<file path="src/rtl/right_shift_register_if.sv">
// Operand bus of the shift register: enable/mode/load data in, register contents out.
// Latency: none (the bundle only groups the wires).
// Backpressure: none; the register accepts an operation on every enabled edge.
interface right_shift_register_if #(
    parameter int WIDTH = 16
);
    logic             enable;
    logic             mode;
    logic [WIDTH-1:0] in;
    logic [WIDTH-1:0] out;

    // Controller side: it drives the operation and observes the register.
    modport master (
        output enable,
        output mode,
        output in,
        input  out
    );

    // Register side: it consumes the operation and presents its contents.
    modport slave (
        input  enable,
        input  mode,
        input  in,
        output out
    );
endinterface

</file>
<file path="src/rtl/right_shift_register.sv">
// Parallel-load / arithmetic-right-shift register for the signed multiplier datapath.
// Latency: a load or shift appears on out one cycle after the enabling edge.
// Backpressure: none; enable=0 simply holds the current contents.
module right_shift_register #(
    parameter int WIDTH = 16
) (
    input  logic                  clk,
    input  logic                  reset,
    right_shift_register_if.slave bus
);

    // The initializer gives a known zero contents before the first reset.
    logic [WIDTH-1:0] r_q = '0;
    logic [WIDTH-1:0] r_d;

    // Next-state select. Enable is checked before mode so an unknown mode while
    // idle can never reach the register.
    always_comb begin
        r_d = r_q;
        if (bus.enable) begin
            if (bus.mode) begin
                r_d = bus.in;
            end else begin
                // Sign-preserving shift; the LSB falls off the end.
                r_d = {r_q[WIDTH-1], r_q[WIDTH-1:1]};
            end
        end
    end

    // Register update; synchronous reset overrides any requested operation.
    always_ff @(posedge clk) begin
        if (reset) begin
            r_q <= '0;
        end else begin
            r_q <= r_d;
        end
    end

    // Output comes straight from the flops, no combinational path from inputs.
    assign bus.out = r_q;

endmodule

</file>
<file path="src/flat_wrapper.sv">
// flat-port wrapper written by rule: the top's interface ports become plain ports
module right_shift_register_flat 
#(
    parameter int WIDTH = 16
)
  (clk, reset, bus_enable, bus_mode, bus_in, bus_out);
  right_shift_register_if #(.WIDTH(WIDTH)) bus_i ();
  input  logic clk;
  input  logic reset;
  input wire logic [$bits(bus_i.enable)-1:0] bus_enable;
  input wire logic [$bits(bus_i.mode)-1:0] bus_mode;
  input wire logic [$bits(bus_i.in)-1:0] bus_in;
  output wire logic [$bits(bus_i.out)-1:0] bus_out;
  assign bus_i.enable = bus_enable;
  assign bus_i.mode = bus_mode;
  assign bus_i.in = bus_in;
  assign bus_out = bus_i.out;
  right_shift_register #(.WIDTH(WIDTH)) u_core (.clk(clk), .reset(reset), .bus(bus_i));
endmodule
</file>
<file path="config.mk">
export PLATFORM = asap7
export DESIGN_NAME = right_shift_register_flat
export DESIGN_NICKNAME = d
export VERILOG_FILES = /design/src/rtl/right_shift_register_if.sv /design/src/rtl/right_shift_register.sv /design/src/flat_wrapper.sv
export SDC_FILE = /design/constraint.sdc
export NUM_CORES = 1
export LEC_CHECK = 0
export BUFFER_PORTS_ARGS = -buffer_cell BUFx2_ASAP7_75t_R
export CORE_MARGIN = 0.5
export CORE_UTILIZATION = 45
export CORNER = BC
export DETAILED_ROUTE_END_ITERATION = 12
export PLACE_DENSITY_LB_ADDON = 0.12
export SLEW_MARGIN = 20
export SYNTH_ARGS = -nofsm -noshare
export SYNTH_HDL_FRONTEND = slang
export SYNTH_SLANG_ARGS = --single-unit
</file>
<file path="constraint.sdc">
# times in ps, capacitances in fF
create_clock -name clk -period 114 [get_ports clk]
set_clock_uncertainty 15 [all_clocks]
set_input_delay 5.7 -clock clk [delete_from_list [all_inputs] [get_ports clk]]
set_output_delay 5.7 -clock clk [all_outputs]
set_load 10 [all_outputs]
</file>
; ---- Yosys cells after proc, flatten, opt, wreduce, memory -nomap -nowiden
; Index checks and enable logic that the tools add are counted.
; Widths: inputs -> output; s select.
[classes]
muxes = 1
reduce_logical = 1
[op_table]
columns = operator, n
row1 = $mux 15, 1
row2 = $reduce_and 2->1, 1
[totals]
ff_bits = 16
in_bits = 20
output_inout_bits = 16
elab_cells = 4

; ---- Depth between registers and ports, before layout
; Gate-level depths: netlist (run 1).
[logic_depth]
depth_word = 1
mapped_depth = 4
ltp_nobuf = 3

; ---- Worst setup path after synthesis (run 1)
; Ideal clock, no wire load.
[synth_path]
kind = reg2reg
from = register u_core.r_q[2] (netlist: u_core.bus.out[2])
to = register u_core.r_q[1] (netlist: u_core.bus.out[1])
t_arrival_ps = 72.1
required_time_ps = 85.0
path_slack_ps = 12.9
path_stages_with_launch = 3
path_buffers = 0
period_less_slack_ps = 101.1
path_cell_list = DFFHQNx1 -> OA211x2 -> AOI211x1
[synth_between]
elab_chain_len = 1
[synth_rtl]
columns = element, line_no
row1 = from (decl), right_shift_register.sv:13  ; logic [WIDTH-1:0] r_q = '0;
row2 = from (signal assigned), right_shift_register.sv:35  ; r_q <= r_d;
row3 = $mux 15, right_shift_register.sv:21  ; if (bus.mode) begin
; No other way between the ends.
; A chain may end at the register's enable or synchronous reset.

; ---- Worst setup path in the final report (run 1)
[layout_path]
from = register u_core.r_q[1] (netlist: u_core.bus.out[1])
to = output bus_out[1]
[layout_lines]
columns = element, line_no
row1 = to (decl), flat_wrapper.sv:13  ; output wire logic [$bits(bus_i.out)-1:0] bus_out;
; No word-level cell between the ends.

==> results of run 1 <==
-- Yosys cell counts --
master,number
AND3x1,1
AOI211x1,15
OA211x2,15
BUFx6f,2
AO21x1,1
DFFHQNx1,16
BUFx4f,1
AOI21x1,1
INVx1,18
NAND2x1,15
BUFx2,4
-- worst register-to-register path, stage delays in order (launching register included) --
cell	delay [ps]
DFFHQNx1	42
BUFx3	17
OA211x2	23
AOI211x1	11
-- through the flow --
| stage | setup slack (ps) | setup TNS, ps | power, W |
|---|---|---|---|
| after floorplan | 12.9 | 0 | 0.000362 |
| after detailed placement | 2.05 | 0 | 0.000402 |
| after global placement | 3.28 | 0 | 0.000401 |
| after global routing | -15.6 | -252 | 0.000627 |
| after CTS | -14.0 | -157 | 0.000593 |
| final | -12.6 | -170 | 0.000613 |
-- cells by family (layout without fill, tap and decap cells) --
kind of cell,after synthesis,count (layout),synth area share [%]
flip-flops,16,16,38.5
AND/OR/NAND/NOR,16,16,11.5
buffers and inverters,25,127,12.3
AO/OA/AOI/OAI,32,32,37.7
-- layer usage --
metal	vias up	GRT usage [%]
M7	-	0
M3	71	21.7
M2	626	19.2
M4	21	2.58
M6	0	0
M1	508	-
M5	0	3.02
-- repair_timing --
item / in CTS / in global routing
pin swaps: 0 / 4
hold endpoints to repair: 16 / 0
setup endpoints to repair: 16 / 30
hold buffers: 38 / 0
resized for setup: 48 / 0
setup buffers: 14 / 13
-- area by class of cell --
| type | instances | area [um^2] |
|---|---|---|
| Sequential cell | 16 | 4.67 |
| Timing Repair Buffer | 105 | 9.40 |
| Fill cell | 121 | 4.04 |
| Clock buffer | 4 | 0.335 |
| Multi-Input combinational cell | 48 | 5.98 |
| Inverter | 18 | 0.787 |
| Tap cell | 38 | 1.11 |
-- power by group through the flow --
stage	registers (W)	logic [W]	clock network, W
floorplan	0.000246	0.000115	0
global placement	0.000248	0.000154	0
detailed placement	0.000248	0.000154	0
CTS	0.000235	0.000230	0.000128
global route	0.000236	0.000257	0.000134
finish	0.000236	0.000250	0.000127
-- path summary, 6_finish.rpt --
| check | to | slack, ps |
|---|---|---|
| max | bus_out[1] | -13 |
| min | u_core.bus.out[15] | 4 |
| max reg2reg | u_core.bus.out[12] | -3 |
| min reg2reg | u_core.bus.out[0] | 28 |
==> run metrics, run 1 <==
status complete, but fails checks; failing checks setup timing; share of the yosys chip area belonging to registers between 30% and 40%; period utilization 111%; n_diodes 0; H-tree levels 1; max layer used M5; Avg Inst Size Synth 0.136 um^2; synthesized area about 12 um^2; worst path cell trace INVx1, BUFx6f; Placer Congestion between 0.4 and 0.5; via/cell ratio 5.35; 1st-iter DRT viols 17; max-cap violations 0; CP bufs+invs 2; vias ~1200; starting density of the core around 46%; dpl cells 160; Synth area leaders DFFHQNx1 (38%), AOI211x1 (22%), OA211x2 (14%), NAND2x1 (11%), INVx1 (6.5%); Yosys Warn Count 1; PwrDens between 20000 and 30000 nW/um^2; Sink Count 16; power share of the sequential group a little under two fifths; Worst Min Path Start bus_enable; Crit. Startpoint u_core.bus.out[1]; leading cell types in the layout, fill and taps excluded BUFx2 (60), BUFx3 (30), INVx1 (18), BUFx6f (18), DFFHQNx1 (16); Worst VDD drop roughly 0.016 V; Hold Path Cell Cnt 4; Design Area, Final approximately 22 um^2; gr usage total 9.61%; routed wl M4 roughly 20 um; cell count after synthesis between 80 and 90; leakage 13.8 nW; max-slew violation count 0; total wire length between 200 and 300 um; Crit-path slowest cell DFFHQNx1; Hold Crit Class input port to flop; library cells used by synthesis 11; Crit path largest cell delay 43 ps; reg2reg start u_core.bus.out[13]; post-layout min period roughly 130 ps; Post-Syn Nets ~110; die area around 38 um^2; Clock power frac between 20 and 25%; Gate power share 40.8%; share of the synthesized area in the top cell type roughly two fifths; RSZ-0062 raised after global routing yes; WL M2 around 100 um; Final setup viols 29; CTS Buffer Depth 2; Non-Filler Instances approximately 230; worst skew pair latency 32 ps; I/O pin count 36; number of global-route vias before repair ~1200; Top delay family on crit path flip-flops; DRC errors left 0; R2R cell count 3; hold_ws approximately 4.1 ps; dpl hpwl 147 um; cell-internal power just over 0.0004 W; synthesized flop and latch total 16; antenna-violating nets left 0; Die Ht 6.19 um; global-route wire length before repair 447 um; Net Sw Frac 32.8%; CTS tree built; Least-Margin Pin Slew slightly below 60 ps; total CTS buffers 3; final net count around 210; CP Class flop to output port; Synth area leader DFFHQNx1; CP Max Fanout 3; Net Sw Power ~0.00020 W; drt pass-1 iters 2; CTS clock-pin slew for the worst setup and hold paths 22 ps; DR WL M3 approximately 160 um; Die Wd ~6.2 um; WP depth 2; post-layout worst setup margin -12.6 ps; P&R area growth vs syn 83.6%; worst path arrival time roughly 110 ps; Core ar. approximately 26 um^2; fmax roughly 7.9 GHz; Rows 19; Post-DP Area 15.6 um^2; overflow left after global routing 0; Startpoint Class flop; final core occ 84.7%; WL per Instance about 1.3 um; slew margin rel. 81.5%; max reg flops 16; largest net degree at the start of global routing 19; WP data required ~93 ps; commonest non-fill, non-tap cell in the layout BUFx2; root buffer cell BUFx2; Hold Fails Final Rpt 0; fraction of layout cells with a size suffix above 1 between 60% and 70%; CP Capture Type output port; IO Port Bufs 35
Power figures use the tool's default switching activity.
==> inputs of run 2 (changes only) <==
CELL_PAD_IN_SITES_DETAIL_PLACEMENT = 0   (was default)
CELL_PAD_IN_SITES_GLOBAL_PLACEMENT = 2   (was default)
CORE_UTILIZATION = 27   (was 45)
TNS_END_PERCENT = 5   (was default)
clock period = 110 ps   (was 114 ps; I/O delays follow)
==> run metrics, run 2 (same netlist as run 1, synthesis figures left out) <==
DRC errors left 0; area of the multi-input gates 5.98 um^2; starting density of the core between 20% and 30%; dpl hpwl 171 um; n_diodes 0; overflow left after global routing 0; reg2reg end u_core.bus.out[5]; die area about 59 um^2; leading cell types in the layout, fill and taps excluded BUFx2 (61), INVx1 (18), BUFx6f (18), BUFx3 (18), DFFHQNx1 (16); reg2reg start u_core.bus.out[6]; Rows 24; largest net degree at the start of global routing 19; Least-Margin Pin Slew around 60 ps; CP bufs+invs 2; Net Sw Power just over 0.0002 W; Hold Path Sink u_core.bus.out[15]; CP Max Fanout 2; I/O pin count 36; total wire length ~270 um; power share of the sequential group 39.2%; status complete, but fails checks; post-layout worst setup margin -15.9 ps; Worst Min Path Start bus_enable; Net Sw Frac 33.4%; via/cell ratio between 4 and 5; worst path arrival time roughly 110 ps; max reg flops 16; Crit-path slowest cell DFFHQNx1; fraction of layout cells with a size suffix above 1 62.8%; WL per Instance between 1 and 1.5 um; Placer Congestion roughly 0.48; Non-Filler Instances about 230; root buffer cell BUFx2; Hold Path Cell Cnt 4; Gate power share about two fifths; antenna-violating nets left 0; M3 Use GR 12.3%; final net count approximately 200; CP Capture Type output port; P&R area growth vs syn 78.0%; global-route wire length before repair around 450 um; Startpoint Class flop; Clock power frac a little over a fifth; leakage 12.6 nW; RSZ-0062 raised after global routing yes; Final setup viols 31; Sink Count 16; Top delay family on crit path flip-flops; gr usage total under 10%; Core ar. between 40 and 50 um^2; H-tree levels 1; Worst R2R Setup Slack -9 ps; CTS Buffer Depth 2; hold_ws 3.27 ps; Reg area roughly 4.7 um^2; worst path cell trace INVx1, BUFx6f; vias 1111; commonest non-fill, non-tap cell in the layout BUFx2; GRT Max-Usage Layer M2; PwrDens between 20000 and 30000 nW/um^2; WP data required slightly below 90 ps; 1st-iter DRT viols 7; global-route M2 utilization 12.6%; CTS tree built; max-cap violations 0; Die Ht 7.70 um; post-layout min period 126 ps; fmax 7.94 GHz; Die Wd slightly below 8 um; slew margin rel. about four fifths; worst skew pair latency approximately 33 ps; failing checks setup timing; Worst VDD drop roughly 0.0056 V; Filler cells about 270; cell-internal power slightly above 0.0004 W; IO Port Bufs 35; Hold Fails Final Rpt 0; period utilization 114%; CTS clock-pin slew for the worst setup and hold paths 23 ps; drt pass-1 iters 2; dpl cells around 170; number of global-route vias before repair 1152; total CTS buffers 3; CP Class flop to output port; Crit path largest cell delay ~42 ps; Hold Crit Class input port to flop; max-slew violation count 0; GRT M4 Usage around 3.1%; R2R cell count 3
## run 2: layer usage
layer  wire length (um)  up-vias
M7                    0        -
M6                    0        0
M5                    9        0
M4                   19       20
M3                  122       42
M2                  113      563
M1                    -      486
## run 2: timing repair
item,4_1_cts,5_1_grt
setup endpoints to repair,17,31
cloned,0,0
hold buffers,39,0
gates resized for setup,48,0
hold endpoints to repair,16,0
setup buffers,16,0
## run 2: area by class of cell
cell class              count  share of cell area (%)
clock buffers               4                    1.55
well taps                  48                    6.48
repair buffers             94                    39.0
multi-input cells          48                    27.7
inverters                  18                    3.65
flip-flops and latches     16                    21.6
## run 2: per-stage QoR
stage                     setup slack [ps]  power (W)  TNS [ps]  util, %  cell area [um^2]
after floorplan                       8.89   0.000375         0        -              12.1
after global placement               -1.68   0.000416     -8.16     36.8              15.8
after detailed placement             -1.97   0.000416     -13.3     36.8              15.8
after global routing                 -20.9   0.000644      -425     50.2              21.6
final                                -15.9   0.000621      -309     50.2              21.6
after CTS                            -16.0   0.000628      -321     50.2              21.6
## run 2: worst max path at each step
stage | from | end | cells after the start
4_1_cts | u_core.bus.out[8] | bus_out[8] | 2
3_5_place_dp | bus_mode | u_core.bus.out[6] | 5
5_1_grt | u_core.bus.out[6] | bus_out[6] | 2
6_report | u_core.bus.out[6] | bus_out[6] | 2
3_3_place_gp | bus_mode | u_core.bus.out[5] | 5
2_1_floorplan | u_core.bus.out[2] | u_core.bus.out[1] | 2
## run 2: tightest hold or removal path: cells and delay by family
kind                   cells  cell delay [ps]
AO/OA/AOI/OAI              2               23
buffers and inverters      2               34
## run 2: power groups by stage
stage,logic (W),registers (W),clock network (W)
2_1_floorplan,0.000120,0.000255,0
4_1_cts,0.000243,0.000244,0.000142
3_5_place_dp,0.000159,0.000257,0
5_1_grt,0.000250,0.000245,0.000150
3_3_place_gp,0.000159,0.000257,0
6_report,0.000241,0.000244,0.000136
==> inputs of run 3 (changes only) <==
GPL_TIMING_DRIVEN = 0   (was default)
==> run metrics, run 3 (same netlist as run 1, synthesis figures left out) <==
worst path cell trace INVx1, BUFx6f; IO Port Bufs 34; largest net degree at the start of global routing 11; WL per Instance approximately 1.2 um; overflow left after global routing 0; CP Capture Type output port; drt pass-1 iters 2; global-route wire length before repair 469 um; max-cap violations 0; Final setup viols 31; 1st-iter DRT viols 9; I/O pin count 36; Die Ht a little under 8 um; commonest non-fill, non-tap cell in the layout BUFx2; CP Class flop to output port; gr usage total under 10%; final net count 203; total power 0.000595 W; global-route M2 utilization a little over an eighth; Hold Crit Class input port to flop; Top delay family on crit path flip-flops; Filler cells about 250; Placer Congestion between 0.4 and 0.5; CTS tree built; Worst VDD drop roughly 0.0047 V; max-slew violation count 0; Crit-path slowest cell DFFHQNx1; post-layout min period 124 ps; dpl hpwl 179 um; setup TNS -246 ps; CTS clock-pin slew for the worst setup and hold paths about 21 ps; total wire length 283 um; Startpoint Class flop; slew margin rel. between 80% and 90%; failing checks setup timing; Least-Margin Pin Slew roughly 42 ps; period utilization 112%; max reg flops 16; via/cell ratio 5.07; DRC errors left 0; vias approximately 1200; leading cell types in the layout, fill and taps excluded BUFx2 (64), INVx1 (18), BUFx6f (18); Crit path largest cell delay slightly above 40 ps; GRT M4 Usage about 1.9%; CP Max Fanout 2; total CTS buffers 3; worst path arrival time a little over 100 ps; H-tree levels 1; n_diodes 0; Core ar. approximately 43 um^2; WP data required slightly below 90 ps; worst skew pair latency ~32 ps; P&R area growth vs syn 78.4%; M3 Use GR a little over an eighth; starting density of the core 28.2%; Rows 24; post-layout worst setup margin -13.6 ps; fraction of layout cells with a size suffix above 1 63.0%; Die Wd 7.70 um; status complete, but fails checks; fmax 8.09 GHz; CTS Buffer Depth 2; RSZ-0062 raised after global routing yes; PwrDens 27500 nW/um^2; root buffer cell BUFx2; CP bufs+invs 2; die area between 50 and 60 um^2; GRT Max-Usage Layer M2; antenna-violating nets left 0; leakage 12.6 nW; Hold Fails Final Rpt 0; final core occ 50.3%; Sink Count 16; number of global-route vias before repair 1187
[run 3: changes by cell type in the layout (fill, tap and decap cells not counted), sizes merged]
| cell | before | now |
|---|---|---|
| BUF | 98 | 99 |
[run 3: repair_timing]
action,4_1_cts,5_1_grt
endpoints found under the hold margin,16,0
setup buffers,14,2
hold buffers,39,0
setup endpoints to repair,16,30
gates resized for setup,48,0
[run 3: power by group]
group	switching [W]	leakage (nW)	internal, W
clock	0.0000697	0.130	0.0000373
combinational	0.000123	9.92	0.000121
sequential	0.00000881	2.58	0.000235
total	0.000201	12.6	0.000393
[run 3: routing by layer]
| layer | part of all wire [%] | up-vias | routed length, um |
|---|---|---|---|
| M1 | - | 489 | - |
| M2 | 41 | 595 | 117 |
| M3 | 47 | 56 | 134 |
| M4 | 6.7 | 20 | 19 |
| M5 | 3.9 | 0 | 11 |
| M6 | 0 | 0 | 0 |
| M7 | 0 | - | 0 |
[run 3: path summary, 6_finish.rpt]
| check | end | slack, ps | cells past startpoint | start |
|---|---|---|---|---|
| max | bus_out[3] | -14 | 2 | u_core.bus.out[3] |
| min | u_core.bus.out[12] | 3 | 4 | bus_mode |
| max reg2reg | u_core.bus.out[3] | -6 | 3 | u_core.bus.out[4] |
| min reg2reg | u_core.bus.out[0] | 37 | 2 | u_core.bus.out[0] |
[run 3: through the flow]
step | cells | instance area, um^2 | setup WS (ps) | hold WS, ps
finish | 229 | 21.6 | -13.6 | 2.62
global route | 229 | 21.6 | -16.7 | 2.86
CTS | 227 | 21.5 | -17.3 | 2.93
detailed placement | 171 | 16.0 | -9.22 | 11.3
global placement | 171 | 16.0 | -9.29 | 11.3
floorplan | 89 | 12.1 | 8.89 | 2.69
[run 3: worst min-delay path, delay by kind of cell]
kind / cells / cell delay, ps
buf+inv: 2 / 32
compound gates: 2 / 25
[run 3: area by class of cell]
cell class	instances	area (um^2)	area share, %
timing repair buffer	89	7.89	36.5
multi-input combinational	48	5.98	27.6
sequential	16	4.67	21.6
tap	48	1.40	6.47
inverter	18	0.787	3.64
buffer	7	0.700	3.23
clock buffer	3	0.219	1.01
